## src/rtl/logo_motion_if.sv

```systemverilog
// Scan-position inputs and logo-position outputs shared between the
// bouncing-logo position generator and the logo graphics stage.
interface logo_motion_if;
   logic [9:0] x_px;
   logic [9:0] y_px;
   logic       pause;
   logic [9:0] x_logo;
   logic [9:0] y_logo;
   logic       dir_x;
   logic       dir_y;
   logic       bounce;
   logic       corner_hit;

   modport master (
      output x_px, y_px, pause,
      input  x_logo, y_logo, dir_x, dir_y, bounce, corner_hit
   );

   modport slave (
      input  x_px, y_px, pause,
      output x_logo, y_logo, dir_x, dir_y, bounce, corner_hit
   );
endinterface

```

## src/rtl/logo_motion.sv

```systemverilog
// Bouncing-logo position generator: one position step per blanking interval.
// Optional corner_hit pulse is built only when LOGO_MOTION_CORNER_EN is defined.
//
// state   | meaning
// --------+-----------------------------------------------------------
// WAIT    | visible area, waiting for the start of vertical blanking
// STEP_X  | advance x_logo / reverse dir_x at the screen edge
// STEP_Y  | advance y_logo / reverse dir_y at the screen edge
// HOLD    | update done (or skipped) for this blanking, wait for video
module logo_motion #(
   parameter int H_ACTIVE    = 640,
   parameter int V_ACTIVE    = 480,
   parameter int WIDTH_LOGO  = 80,
   parameter int HEIGHT_LOGO = 96,
   parameter int X_INIT      = 0,
   parameter int Y_INIT      = 0,
   parameter int STEP        = 1,
   parameter int FRAME_DIV   = 1
) (
   input logic          clk,
   input logic          clr,
   logo_motion_if.slave lm
);

   localparam logic [1:0] S_WAIT   = 2'd0;
   localparam logic [1:0] S_STEP_X = 2'd1;
   localparam logic [1:0] S_STEP_Y = 2'd2;
   localparam logic [1:0] S_HOLD   = 2'd3;

   localparam logic [10:0] X_MAX11  = 11'(H_ACTIVE - WIDTH_LOGO);
   localparam logic [10:0] Y_MAX11  = 11'(V_ACTIVE - HEIGHT_LOGO);
   localparam logic [9:0]  X_MAX10  = 10'(H_ACTIVE - WIDTH_LOGO);
   localparam logic [9:0]  Y_MAX10  = 10'(V_ACTIVE - HEIGHT_LOGO);
   localparam logic [10:0] STEP11   = 11'(STEP);
   localparam logic [9:0]  STEP10   = 10'(STEP);
   localparam logic [9:0]  V_ACT10  = 10'(V_ACTIVE);
   localparam logic [7:0]  DIV_LAST = 8'(FRAME_DIV - 1);

   logic [1:0]  state;
   logic        blank_q;
   logic        blank_d;
   logic [7:0]  frame_cnt;
   logic [9:0]  x_q;
   logic [9:0]  y_q;
   logic        dx_q;
   logic        dy_q;
   logic        flip_x_q;
   logic        flip_y_q;
   logic        bounce_q;

   logic        blank_rise;
   logic [10:0] x_sum;
   logic [10:0] y_sum;
   logic        x_hit;
   logic        y_hit;
   logic [9:0]  x_next;
   logic [9:0]  y_next;
   logic        unused_x_px;

   // blank_d resets high with blank_q, so leaving reset inside blanking
   // does not look like a new blanking edge.
   assign blank_rise = blank_q & ~blank_d;

   assign x_sum = {1'b0, x_q} + STEP11;
   assign y_sum = {1'b0, y_q} + STEP11;

   always_comb begin
      x_hit  = 1'b0;
      x_next = x_q;
      if (dx_q) begin
         x_hit  = ({1'b0, x_q} <= STEP11);
         x_next = x_hit ? 10'd0 : (x_q - STEP10);
      end else begin
         x_hit  = (x_sum >= X_MAX11);
         x_next = x_hit ? X_MAX10 : x_sum[9:0];
      end
   end

   always_comb begin
      y_hit  = 1'b0;
      y_next = y_q;
      if (dy_q) begin
         y_hit  = ({1'b0, y_q} <= STEP11);
         y_next = y_hit ? 10'd0 : (y_q - STEP10);
      end else begin
         y_hit  = (y_sum >= Y_MAX11);
         y_next = y_hit ? Y_MAX10 : y_sum[9:0];
      end
   end

   always_ff @(posedge clk) begin
      if (clr) begin
         state     <= S_WAIT;
         blank_q   <= 1'b1;
         blank_d   <= 1'b1;
         frame_cnt <= 8'd0;
         x_q       <= 10'(X_INIT);
         y_q       <= 10'(Y_INIT);
         dx_q      <= 1'b0;
         dy_q      <= 1'b0;
         flip_x_q  <= 1'b0;
         flip_y_q  <= 1'b0;
         bounce_q  <= 1'b0;
      end else begin
         blank_q  <= (lm.y_px >= V_ACT10);
         blank_d  <= blank_q;
         flip_x_q <= 1'b0;
         flip_y_q <= 1'b0;
         bounce_q <= flip_x_q | flip_y_q;
         case (state)
            S_WAIT: begin
               if (blank_rise) begin
                  if (lm.pause) begin
                     state <= S_HOLD;
                  end else if (frame_cnt == DIV_LAST) begin
                     frame_cnt <= 8'd0;
                     state     <= S_STEP_X;
                  end else begin
                     frame_cnt <= frame_cnt + 8'd1;
                     state     <= S_HOLD;
                  end
               end
            end
            S_STEP_X: begin
               x_q      <= x_next;
               flip_x_q <= x_hit;
               if (x_hit) dx_q <= ~dx_q;
               state    <= S_STEP_Y;
            end
            S_STEP_Y: begin
               y_q      <= y_next;
               flip_y_q <= y_hit;
               if (y_hit) dy_q <= ~dy_q;
               state    <= S_HOLD;
            end
            S_HOLD: begin
               if (!blank_q) state <= S_WAIT;
            end
            default: state <= S_WAIT;
         endcase
      end
   end

`ifdef LOGO_MOTION_CORNER_EN
   logic x_flip_mem;
   logic corner_q;

   // x_flip_mem lines the X flip up with the Y flip one cycle later
   always_ff @(posedge clk) begin
      if (clr) begin
         x_flip_mem <= 1'b0;
         corner_q   <= 1'b0;
      end else begin
         x_flip_mem <= flip_x_q;
         corner_q   <= flip_y_q & x_flip_mem;
      end
   end

   assign lm.corner_hit = corner_q;
`else
   assign lm.corner_hit = 1'b0;
`endif

   // x_px only mirrors the graphics-stage interface
   assign unused_x_px = ^lm.x_px;

   assign lm.x_logo = x_q;
   assign lm.y_logo = y_q;
   assign lm.dir_x  = dx_q;
   assign lm.dir_y  = dy_q;
   assign lm.bounce = bounce_q;

endmodule

```

## src/flat_wrapper.sv

```systemverilog
// flat-port wrapper written by rule: the top's interface ports become plain ports
module logo_motion_flat 
#(
   parameter int H_ACTIVE    = 640,
   parameter int V_ACTIVE    = 480,
   parameter int WIDTH_LOGO  = 80,
   parameter int HEIGHT_LOGO = 96,
   parameter int X_INIT      = 0,
   parameter int Y_INIT      = 0,
   parameter int STEP        = 1,
   parameter int FRAME_DIV   = 1
)
  (clk, clr, lm_x_px, lm_y_px, lm_pause, lm_x_logo, lm_y_logo, lm_dir_x, lm_dir_y, lm_bounce, lm_corner_hit);
  logo_motion_if lm_i ();
  input logic clk;
  input logic clr;
  input wire logic [$bits(lm_i.x_px)-1:0] lm_x_px;
  input wire logic [$bits(lm_i.y_px)-1:0] lm_y_px;
  input wire logic [$bits(lm_i.pause)-1:0] lm_pause;
  output wire logic [$bits(lm_i.x_logo)-1:0] lm_x_logo;
  output wire logic [$bits(lm_i.y_logo)-1:0] lm_y_logo;
  output wire logic [$bits(lm_i.dir_x)-1:0] lm_dir_x;
  output wire logic [$bits(lm_i.dir_y)-1:0] lm_dir_y;
  output wire logic [$bits(lm_i.bounce)-1:0] lm_bounce;
  output wire logic [$bits(lm_i.corner_hit)-1:0] lm_corner_hit;
  assign lm_i.x_px = lm_x_px;
  assign lm_i.y_px = lm_y_px;
  assign lm_i.pause = lm_pause;
  assign lm_x_logo = lm_i.x_logo;
  assign lm_y_logo = lm_i.y_logo;
  assign lm_dir_x = lm_i.dir_x;
  assign lm_dir_y = lm_i.dir_y;
  assign lm_bounce = lm_i.bounce;
  assign lm_corner_hit = lm_i.corner_hit;
  logo_motion #(.H_ACTIVE(H_ACTIVE), .V_ACTIVE(V_ACTIVE), .WIDTH_LOGO(WIDTH_LOGO), .HEIGHT_LOGO(HEIGHT_LOGO), .X_INIT(X_INIT), .Y_INIT(Y_INIT), .STEP(STEP), .FRAME_DIV(FRAME_DIV)) u_core (.clk(clk), .clr(clr), .lm(lm_i));
endmodule
```

## config.mk

```make
export PLATFORM = ihp-sg13g2
export DESIGN_NAME = logo_motion_flat
export DESIGN_NICKNAME = d
export VERILOG_FILES = /design/src/rtl/logo_motion_if.sv /design/src/rtl/logo_motion.sv /design/src/flat_wrapper.sv
export SDC_FILE = /design/constraint.sdc
export NUM_CORES = 1
export LEC_CHECK = 0
export ABC_AREA = 0
export BUFFER_PORTS_ARGS = -buffer_cell sg13g2_buf_2
export CORE_MARGIN = 22
export CORE_UTILIZATION = 55
export CTS_CLUSTER_SIZE = 4
export DETAILED_ROUTE_END_ITERATION = 8
export GPL_ROUTABILITY_DRIVEN = 0
export PLACE_DENSITY = 0.79
export REMOVE_ABC_BUFFERS = 1
export SLEW_MARGIN = 20
export SYNTH_ARGS = -nofsm -noshare
export SYNTH_HDL_FRONTEND = slang
export SYNTH_SLANG_ARGS = --single-unit
```

## constraint.sdc

```tcl
create_clock -name clk -period 4.27 [get_ports clk]
set_clock_uncertainty 0.2 [all_clocks]
set_input_delay 0.2135 -clock clk [delete_from_list [all_inputs] [get_ports clk]]
set_output_delay 0.2135 -clock clk [all_outputs]
set_load 0.005 [all_outputs]
```

==> results of run 1 <==
==> power by group <==
part | internal (mW) | switching, mW
Combinational | 0.0235 | 0.0416
Clock | 0.0793 | 0.0819
Sequential | 0.474 | 0.00614
==> cells in the mapped netlist <==
master	number	area share (%)
nor3_1	20	3.9
dfrbpq_1	37	39
xor2_1	4	1.3
buf_2	3	0.59
nor3_2	1	0.35
a21o_1	6	1.7
nor2b_1	6	1.2
nor2_2	1	0.24
or4_1	4	1.3
buf_8	2	1.0
o21ai_1	36	7.1
a21oi_1	21	4.1
nand3_1	8	1.6
tielo	1	0.16
mux2_1	2	0.79
nor2_1	43	6.8
nand4_1	6	1.4
or2_1	2	0.39
nor4_2	1	0.47
a22oi_1	6	1.4
and4_2	1	0.35
or3_1	9	2.5
buf_4	5	1.6
and4_1	4	1.3
nand3b_1	6	1.7
and2_1	6	1.2
a221oi_1	9	2.8
nor4_1	14	3.3
nand2b_1	8	1.6
buf_1	14	2.2
xnor2_1	5	1.6
tiehi	1	0.16
and3_1	2	0.55
inv_1	17	2.0
nand2_1	15	2.4
==> layer usage <==
layer	share of wire [%]	wire, um	track usage (%)	vias to the layer above
Metal1	-	-	-	1317
Metal2	52	4666	18.99	1140
Metal3	42	3795	10.19	103
Metal4	6.1	549	0.2646	0
Metal5	0	0	0	-
==> path summary, 6_finish.rpt <==
| kind | end | cells past startpoint | slack [ns] |
|---|---|---|---|
| worst max-delay path | u_core.lm.x_logo[6] | 5 | 2.46 |
| worst min-delay path | u_core.blank_q | 3 | 0.009 |
| worst max register to register | u_core.lm.x_logo[6] | 5 | 2.46 |
| worst min register to register | u_core.lm.bounce | 2 | 0.10 |
==> layout make-up <==
type	instances	area [um^2]
multi-input cells	246	2446
tie cells	38	275.8
clock buffers	9	130.6
clock inverters	3	16.33
inverters	17	92.53
fillers	455	2983
repair buffers	60	517.1
flip-flops and latches	37	1813
==> sequential cells by signal (all words and copies together), names as in the netlist <==
signal,flops
u_core.blank_d,1
u_core.blank_q,1
u_core.flip_x_q,1
u_core.flip_y_q,1
u_core.frame_cnt,8
u_core.lm.bounce,1
u_core.lm.dir_x,1
u_core.lm.dir_y,1
u_core.lm.x_logo,10
u_core.lm.y_logo,10
u_core.state,2
==> cell families (layout without fill, tap and decap cells) <==
| logic type | after synthesis | after routing | share of synthesized area [%] |
|---|---|---|---|
| other | 2 | 38 | 0.3146 |
| xor gates and xnor gates | 9 | 9 | 2.831 |
| muxes | 2 | 2 | 0.7865 |
| AOI/OAI and AO/OA | 78 | 78 | 17.10 |
| DFF | 37 | 37 | 39.29 |
| buffers and inverters | 41 | 89 | 7.393 |
| and+or+nand+nor | 157 | 157 | 32.29 |
==> critical path, stage by stage, from the launching register on <==
cell      delay (ns)
dfrbpq_1        0.25
nand4_1         0.19
a221oi_1        0.45
nor2_1          0.28
a221oi_1        0.20
o21ai_1         0.11
==> repair_timing <==
| action | 4_1_cts | 5_1_grt |
|---|---|---|
| hold buffers | 2 | 1 |
| setup buffers | 0 | 0 |
| endpoints found under the hold margin | 3 | 1 |
==> qor.yml, run 1 <==
timing:
  drv_fanout: 0
  fin_setup_tns_ns: 0
  rsz0062_at_grt: "no"
  hold_ws_ns: 0.009418
  worstMarginPinSlew_ns: 0.4959
  min_period_ns: 1.808
  period_share_pct: 42.34
  max_freq_mhz: 553.2
  setup_viol: 0
  maxSlewHeadroom_pct: 80.22
  drv_slew: 0
  postLayoutSetupSlackWorst_ns: 2.462
  hold_violations: 0
detailed_routing:
  vias: 2560
  routed_wl_mm: 9.011
  ant_nets: 0
  drt_iter0_markers: 293
  wl_per_cell_um: 21.98
  drc_errors: 0
  drt_pre_antenna_iters: 4
  drt-vias-per-instance: 6.244
setup_path:
  critPathLaunchType: "flip-flop"
  crit_start: "u_core.lm.x_logo[2]"
  crit_required_ns: 4.17
  rr_startpoint: "u_core.lm.x_logo[2]"
  worstPathArrival_ns: 1.71
  crit_fanout: 7
  setup.worst_path.end_class: "flip-flop"
  critical_path_class: "flip-flop to flip-flop"
place:
  place_hpwl_mm: 6.927
  dp_slack_ns: 2.515
  dp.cells: 395
  place_area_um2: 5095
  port-buffer-count: 30
cts:
  cts_resized: 0
  tritoncts: "done"
  root_buffer: "buf_4"
  clkTransAtPathRegs_ns: 0.04
  h-tree-depth: 3
  clkLatencyLatePin_ns: 0.23
  cts.sinks: 37
  clockBufferDepth: 2
  cts-buffers-inserted: 9
global_routing:
  grt_pass1_wl_mm: 14.79
  grt_max_degree: 9
  antenna_found_initial: 0
  grtUsageTotal_pct: 7.061
  grt_overflow: 0
  grt_pass1_vias: 2475
die:
  ios: 47
  rows: 24
  chipWidth_um: 135.6
  start_util_pct: 55.77
  coreArea_um2: 8274
  die_h_um: 135.6
  taps: 0
  die_area_um2: 18380
finish:
  final_cell_mix: "43 x nor2_1, 37 x dfrbpq_1, 37 x tiehi, 36 x o21ai_1, 30 x buf_2"
  utilization_pct: 63.95
  syn2layout_area_growth_pct: 14.67
  antenna_cells: 0
  final_area_um2: 5291
  final_common_cell: "nor2_1"
  stdcell_count: 410
  finalNetCount: 432
  drive_gt1_share_pct: 10.49
min_path:
  hp-start: "lm_y_px[6]"
  hold_class: "primary input to flip-flop"
power_and_ir_drop:
  peakVddDrop_uv: 1456
  total_power_mw: 0.7064
  power_leakage_nw: 204.7
  power_density_nw_per_um2: 133.5
yosys:
  synthesis.area_um2: 4614
  ys_seq_elements: 37
  ys_seq_area_share_pct: 39.29
  yosys_warnings: 1
  syn_avg_cell_area_um2: 14.15
  synthesis.instances: 326
  synth_cell_type_count: 35
flow_run:
  drv_cap: 0
run_status:
  status: "completed"
Note: power is estimated with default switching activity, not from simulation.
==> run 2: changes to the inputs <==
--- a/config.mk
+++ b/config.mk
@@ -5,14 +5,14 @@
 export SDC_FILE = /design/constraint.sdc
 export NUM_CORES = 1
 export LEC_CHECK = 0
-export ABC_AREA = 0
+export ABC_AREA = 1
 export BUFFER_PORTS_ARGS = -buffer_cell sg13g2_buf_2
 export CORE_MARGIN = 22
 export CORE_UTILIZATION = 55
 export CTS_CLUSTER_SIZE = 4
 export DETAILED_ROUTE_END_ITERATION = 8
 export GPL_ROUTABILITY_DRIVEN = 0
-export PLACE_DENSITY = 0.79
+export PLACE_DENSITY = 0.8
 export REMOVE_ABC_BUFFERS = 1
 export SLEW_MARGIN = 20
 export SYNTH_ARGS = -nofsm -noshare
==> constraint.sdc (replaced) <==
create_clock -name clk -period 1.7 [get_ports clk]
set_clock_uncertainty 0.2 [all_clocks]
set_input_delay 0.085 -clock clk [delete_from_list [all_inputs] [get_ports clk]]
set_output_delay 0.085 -clock clk [all_outputs]
set_load 0.005 [all_outputs]
==> run 2 against run 1 <==
Effect of this change:
- cell area down 0.82%
- critical path depth is 5 higher
- cell count increased by 4.9%
- non-clock buffer count rose by 18
- total power rose to 2.6 times the previous value
- largest power group unchanged
- highest routed layer unchanged
==> qor.yml, run 2 <==
run_status:
  status: "completed"
setup_path:
  crit_slowest_cell: "dfrbpq_2"
  path_cells: "nand2_2 > nor3_2 > nand4_1 > buf_2 > xnor2_1 > nor2_1 > nand3_1 > a21oi_2 > nand3_1 > a21oi_1"
  crit_top_cell: "nand3_1"
  r2r-end: "u_core.lm.x_logo[2]"
  crit_required_ns: 1.60
  worstPathArrival_ns: 1.56
  rr_startpoint: "u_core.lm.x_logo[0]"
  setup.worst_path.end_class: "flip-flop"
  cpPeakStageDelay_ns: 0.20
  crit_family: "simple AND/OR/NAND/NOR gates"
  critical_path_class: "flip-flop to flip-flop"
  path_buf_inv: 1
  r2r_setup_slack_ns: 0.04
  r2r_cells: 10
  crit_fanout: 5
  critPathLaunchType: "flip-flop"
finish:
  finalNetCount: 452
  drive_gt1_share_pct: 20.47
  antenna_cells: 0
  n_fill_cell: 369
  syn2layout_area_growth_pct: 26.23
  final_cell_mix: "40 x inv_1, 40 x buf_1, 38 x nand2_1, 37 x tiehi, 35 x a21oi_1"
min_path:
  hold_depth: 2
  hold_end: "u_core.lm.bounce"
  hp-start: "u_core.flip_y_q"
  hold_class: "flip-flop to flip-flop"
die:
  taps: 0
  ios: 47
  die_h_um: 130.9
  rows: 22
  die_area_um2: 17140
  coreArea_um2: 7185
  start_util_pct: 57.85
  chipWidth_um: 130.9
global_routing:
  grtUsageTotal_pct: 6.151
  grt_max_degree: 9
  grt_pass1_wl_mm: 12.33
  grt_pass1_vias: 2182
  grt_overflow: 0
  antenna_found_initial: 0
cts:
  cts-buffers-inserted: 9
  clkLatencyLatePin_ns: 0.22
  h-tree-depth: 3
  clockBufferDepth: 2
  cts.sinks: 37
  root_buffer: "buf_4"
  tritoncts: "done"
  clkTransAtPathRegs_ns: 0.04
yosys:
  ys_seq_elements: 37
  yosys_warnings: 1
  syn_avg_cell_area_um2: 13.32
  synth_top_area_share_pct: 43.61
  synthesis.instances: 312
  synth_top_cell_by_area: "dfrbpq_1"
  synthesis.area_um2: 4157
  synth_cell_type_count: 29
  synth.top_cells.by_area: "dfrbpq_1 44%, a21oi_1 7.6%, nand2_1 7.3%, nor2_1 6.3%, inv_1 5.0%"
  synth.most_common_cell: "nand2_1"
  synth_ff_type: "dfrbpq_1"
  ys_seq_area_share_pct: 43.61
  synth_common_cells: "42 x nand2_1, 38 x inv_1, 37 x dfrbpq_1, 36 x nor2_1, 35 x a21oi_1"
power_and_ir_drop:
  power_leakage_nw: 142.8
  total_power_mw: 1.847
  peakVddDrop_uv: 2189
  power_density_nw_per_um2: 352.0
place:
  dp_slack_ns: 0.02122
  place_hpwl_mm: 5.925
  port-buffer-count: 30
detailed_routing:
  routed.top_layer: "Metal4"
  drt-metal2-wl_mm: 4.448
  drt_iter0_markers: 130
  wl_per_cell_um: 18.72
  route.metal3.wl_mm: 3.227
  drt-vias-per-instance: 5.391
  ant_nets: 0
  vias: 2318
  routed_wl_mm: 8.051
  drc_errors: 0
  drt_pre_antenna_iters: 4
  wl_metal4_um: 375
timing:
  setup_viol: 0
  maxSlewHeadroom_pct: 92.44
  min_period_ns: 1.660
  hold_violations: 0
  rsz0062_at_grt: "yes"
  worstMarginPinSlew_ns: 0.1897
  drv_fanout: 0
  max_freq_mhz: 602.3
  fin_setup_tns_ns: 0
  postLayoutSetupSlackWorst_ns: 0.03972
  period_share_pct: 97.66
  drv_slew: 0
  hold_ws_ns: 0.09390
flow_run:
  drv_cap: 0
[run 2: cell count changes after synthesis, moves of 7 or more]
cell,delta
or3_1,-9
nor2_2,+11
nand2_2,+9
inv_1,+21
buf_1,-7
a221oi_1,-8
nand2_1,+27
nor4_1,-10
a21oi_1,+14
o21ai_1,-14
nor2_1,-7
[run 2: final cells by class]
| cell class | instances | area, um^2 | area share [%] |
|---|---|---|---|
| multi-input combinational | 223 | 2097 | 39.97 |
| sequential | 37 | 1820 | 34.68 |
| timing repair buffer | 78 | 669.5 | 12.76 |
| tie | 38 | 275.8 | 5.256 |
| inverter | 42 | 237.7 | 4.530 |
| clock buffer | 9 | 130.6 | 2.490 |
| clock inverter | 3 | 16.33 | 0.3112 |
[run 2: cells by family (layout without fill, tap and decap cells)]
family	count (synthesis)	in the layout	share of synthesized area, %
and+or+nand+nor	151	151	31.38
DFF	37	37	43.61
xor gates and xnor gates	10	10	3.492
buffers and inverters	50	132	7.246
other	2	38	0.3492
AOI/OAI and AO/OA	62	62	13.92
[run 2: repair_timing]
action,CTS,global route
endpoints found under the hold margin,12,0
endpoints found under the setup margin,0,24
hold buffers,4,0
gates resized for setup,0,19
setup buffers,0,20
[run 2: worst max-delay path by stage]
stage / slack (ns) / cells after the start / endpoint / startpoint
floorplan: 0.16 / 13 / u_core.lm.y_logo[2] / u_core.lm.y_logo[0]
global placement: 0.07 / 14 / u_core.lm.y_logo[6] / u_core.lm.y_logo[1]
detailed placement: 0.02 / 14 / u_core.lm.y_logo[6] / u_core.lm.y_logo[1]
CTS: 0.003 / 9 / u_core.lm.x_logo[2] / u_core.lm.x_logo[0]
global route: -0.08 / 14 / u_core.lm.y_logo[3] / u_core.lm.y_logo[1]
finish: 0.04 / 10 / u_core.lm.x_logo[2] / u_core.lm.x_logo[0]
[run 2: worst min-delay path: stages, from the launching register on]
cell      delay (ns)
dfrbpq_1        0.17
nor2_1          0.05
nor2_1          0.04
[run 2: through the flow]
stage	cell area, um^2	std cells	util, %
floorplan	4353	340	-
global placement	4801	394	66.82
detailed placement	4801	394	66.82
CTS	5013	410	69.77
global route	5247	430	73.03
finish	5247	430	73.03
[run 2: layer usage]
metal	up-vias	GRT usage (%)
Metal1	1243	-
Metal2	1007	16.56
Metal3	68	8.998
Metal4	0	0
Metal5	-	0
[run 2: power by group]
group	internal (mW)	total [mW]	switching (mW)
Sequential	1.20	1.22	0.0167
Clock	0.199	0.398	0.199
Combinational	0.0991	0.229	0.130
Total	1.50	1.85	0.346
==> run 3: changes to the inputs <==
==> constraint.sdc (replaced) <==
create_clock -name clk -period 1.7 [get_ports clk]
set_clock_uncertainty 0.2 [all_clocks]
set_input_delay 0.255 -clock clk [delete_from_list [all_inputs] [get_ports clk]]
set_output_delay 0.255 -clock clk [all_outputs]
set_load 0.005 [all_outputs]
==> run 3 against run 2 <==
Effect of this change:
- die area is the same
- total power shrank 0.42%
- core utilization shrank 1.1 points
- flip-flop and latch count is the same
- via count shrank 3.8%
- non-clock buffer count shrank 8
- maximum frequency shrank 1.6%
- critical endpoint is now u_core.lm.y_logo[3]
- largest power group unchanged
==> qor.yml, run 3 (synthesis results as in run 2) <==
die:
  die_area_um2: 17140
  rows: 22
  die_h_um: 130.9
  taps: 0
  coreArea_um2: 7185
  ios: 47
  chipWidth_um: 130.9
  start_util_pct: 57.85
timing:
  worstMarginPinSlew_ns: 0.1940
  drv_fanout: 0
  drv_slew: 0
  setup_viol: 0
  fin_setup_tns_ns: 0
  max_freq_mhz: 592.5
  rsz0062_at_grt: "yes"
  min_period_ns: 1.688
  maxSlewHeadroom_pct: 92.26
  period_share_pct: 99.27
  hold_violations: 0
setup_path:
  crit_top_cell: "nand2_2"
  setup.worst_path.end_class: "flip-flop"
  cp.depth: 14
  critical_path_class: "flip-flop to flip-flop"
  cpPeakStageDelay_ns: 0.21
  crit_family: "simple AND/OR/NAND/NOR gates"
  r2r_cells: 14
  crit_slowest_cell: "dfrbpq_2"
  path_cells: "nand2_2 > inv_2 > nand2_2 > nor2_2 > nand2_2 > nor2_2 > nand2_2 > xnor2_1 > nand2_1 > nand3_1 > buf_4 > nor3_2 > nor3_1 > nor2_1"
  crit_fanout: 6
  critPathLaunchType: "flip-flop"
  worstPathArrival_ns: 1.59
  path_buf_inv: 2
  crit_required_ns: 1.61
cts:
  tritoncts: "done"
  root_buffer: "buf_4"
  cts-buffers-inserted: 9
  h-tree-depth: 3
  clkTransAtPathRegs_ns: 0.04
  clockBufferDepth: 2
  clkLatencyLatePin_ns: 0.23
  cts.sinks: 37
finish:
  syn2layout_area_growth_pct: 24.40
  finalNetCount: 444
  antenna_cells: 0
  stdcell_count: 422
  drive_gt1_share_pct: 20.14
  final_common_cell: "inv_1"
  final_cell_mix: "41 x inv_1, 40 x nand2_1, 37 x tiehi, 35 x buf_1"
  final_area_um2: 5171
power_and_ir_drop:
  total_power_mw: 1.839
  power_density_nw_per_um2: 355.7
  power_leakage_nw: 144.4
  peakVddDrop_uv: 3339
detailed_routing:
  route.metal3.wl_mm: 3.330
  drt_iter0_markers: 97
  routed_wl_mm: 7.847
  vias: 2231
  drt-metal2-wl_mm: 4.339
  drt-vias-per-instance: 5.287
  drt_pre_antenna_iters: 4
  wl_per_cell_um: 18.59
  ant_nets: 0
  wl_metal4_um: 177
  drc_errors: 0
place:
  place_hpwl_mm: 5.736
  port-buffer-count: 30
  dp.cells: 393
  place_area_um2: 4799
global_routing:
  grt_overflow: 0
  grt_max_degree: 9
  grt_pass1_wl_mm: 12.48
  grt_pass1_vias: 2205
  grtUsageTotal_pct: 6.262
  antenna_found_initial: 0
min_path:
  hold_depth: 3
  hold_class: "primary input to flip-flop"
run_status:
  status: "completed"
flow_run:
  drv_cap: 0
[run 3: cell type report]
class | instances | area (um^2)
Inverter | 42 | 235.9
Tie cell | 38 | 275.8
Clock buffer | 9 | 130.6
Fill cell | 375 | 2014
Timing Repair Buffer | 70 | 591.5
Sequential cell | 37 | 1818
Clock inverter | 3 | 16.33
Multi-Input combinational cell | 223 | 2103
[run 3: metal layers]
layer	vias to the layer above	GRT usage, %	share of wire (%)
Metal1	1239	-	-
Metal2	955	16.24	55
Metal3	37	9.629	42
Metal4	0	0	2.3
Metal5	-	0	0
[run 3: tightest hold or removal path: stages]
cell and delay [ns]:
buf_2 0.06, nand4_1 0.04, nand3b_1 0.07
[run 3: what timing repair did]
item                       CTS  global route
setup buffers                0            15
setup endpoints to repair    0            22
hold buffers                 2             0
resized for setup            0            16
hold endpoints to repair     3             0
[run 3: power by group]
part	internal (mW)	switching (mW)
clock network	0.199	0.209
logic	0.0874	0.124
registers	1.20	0.0170
[run 3: path summary, 6_finish.rpt]
check                            from                   to  slack (ns)
setup / recovery  u_core.lm.y_logo[1]  u_core.lm.y_logo[3]        0.01
hold / removal             lm_y_px[6]       u_core.blank_q        0.03
setup reg to reg  u_core.lm.y_logo[1]  u_core.lm.y_logo[3]        0.01
hold reg to reg       u_core.flip_y_q     u_core.lm.bounce        0.09
[run 3: per-stage QoR]
step	util (%)	hold slack (ns)	setup slack (ns)
2_1_floorplan	-	0.06334	0.1632
3_3_place_gp	66.79	0.08724	0.06978
3_5_place_dp	66.79	0.08610	0.03404
4_1_cts	69.29	0.02454	0.01267
5_1_grt	71.97	0.03163	-0.1033
6_report	71.97	0.03340	0.01233
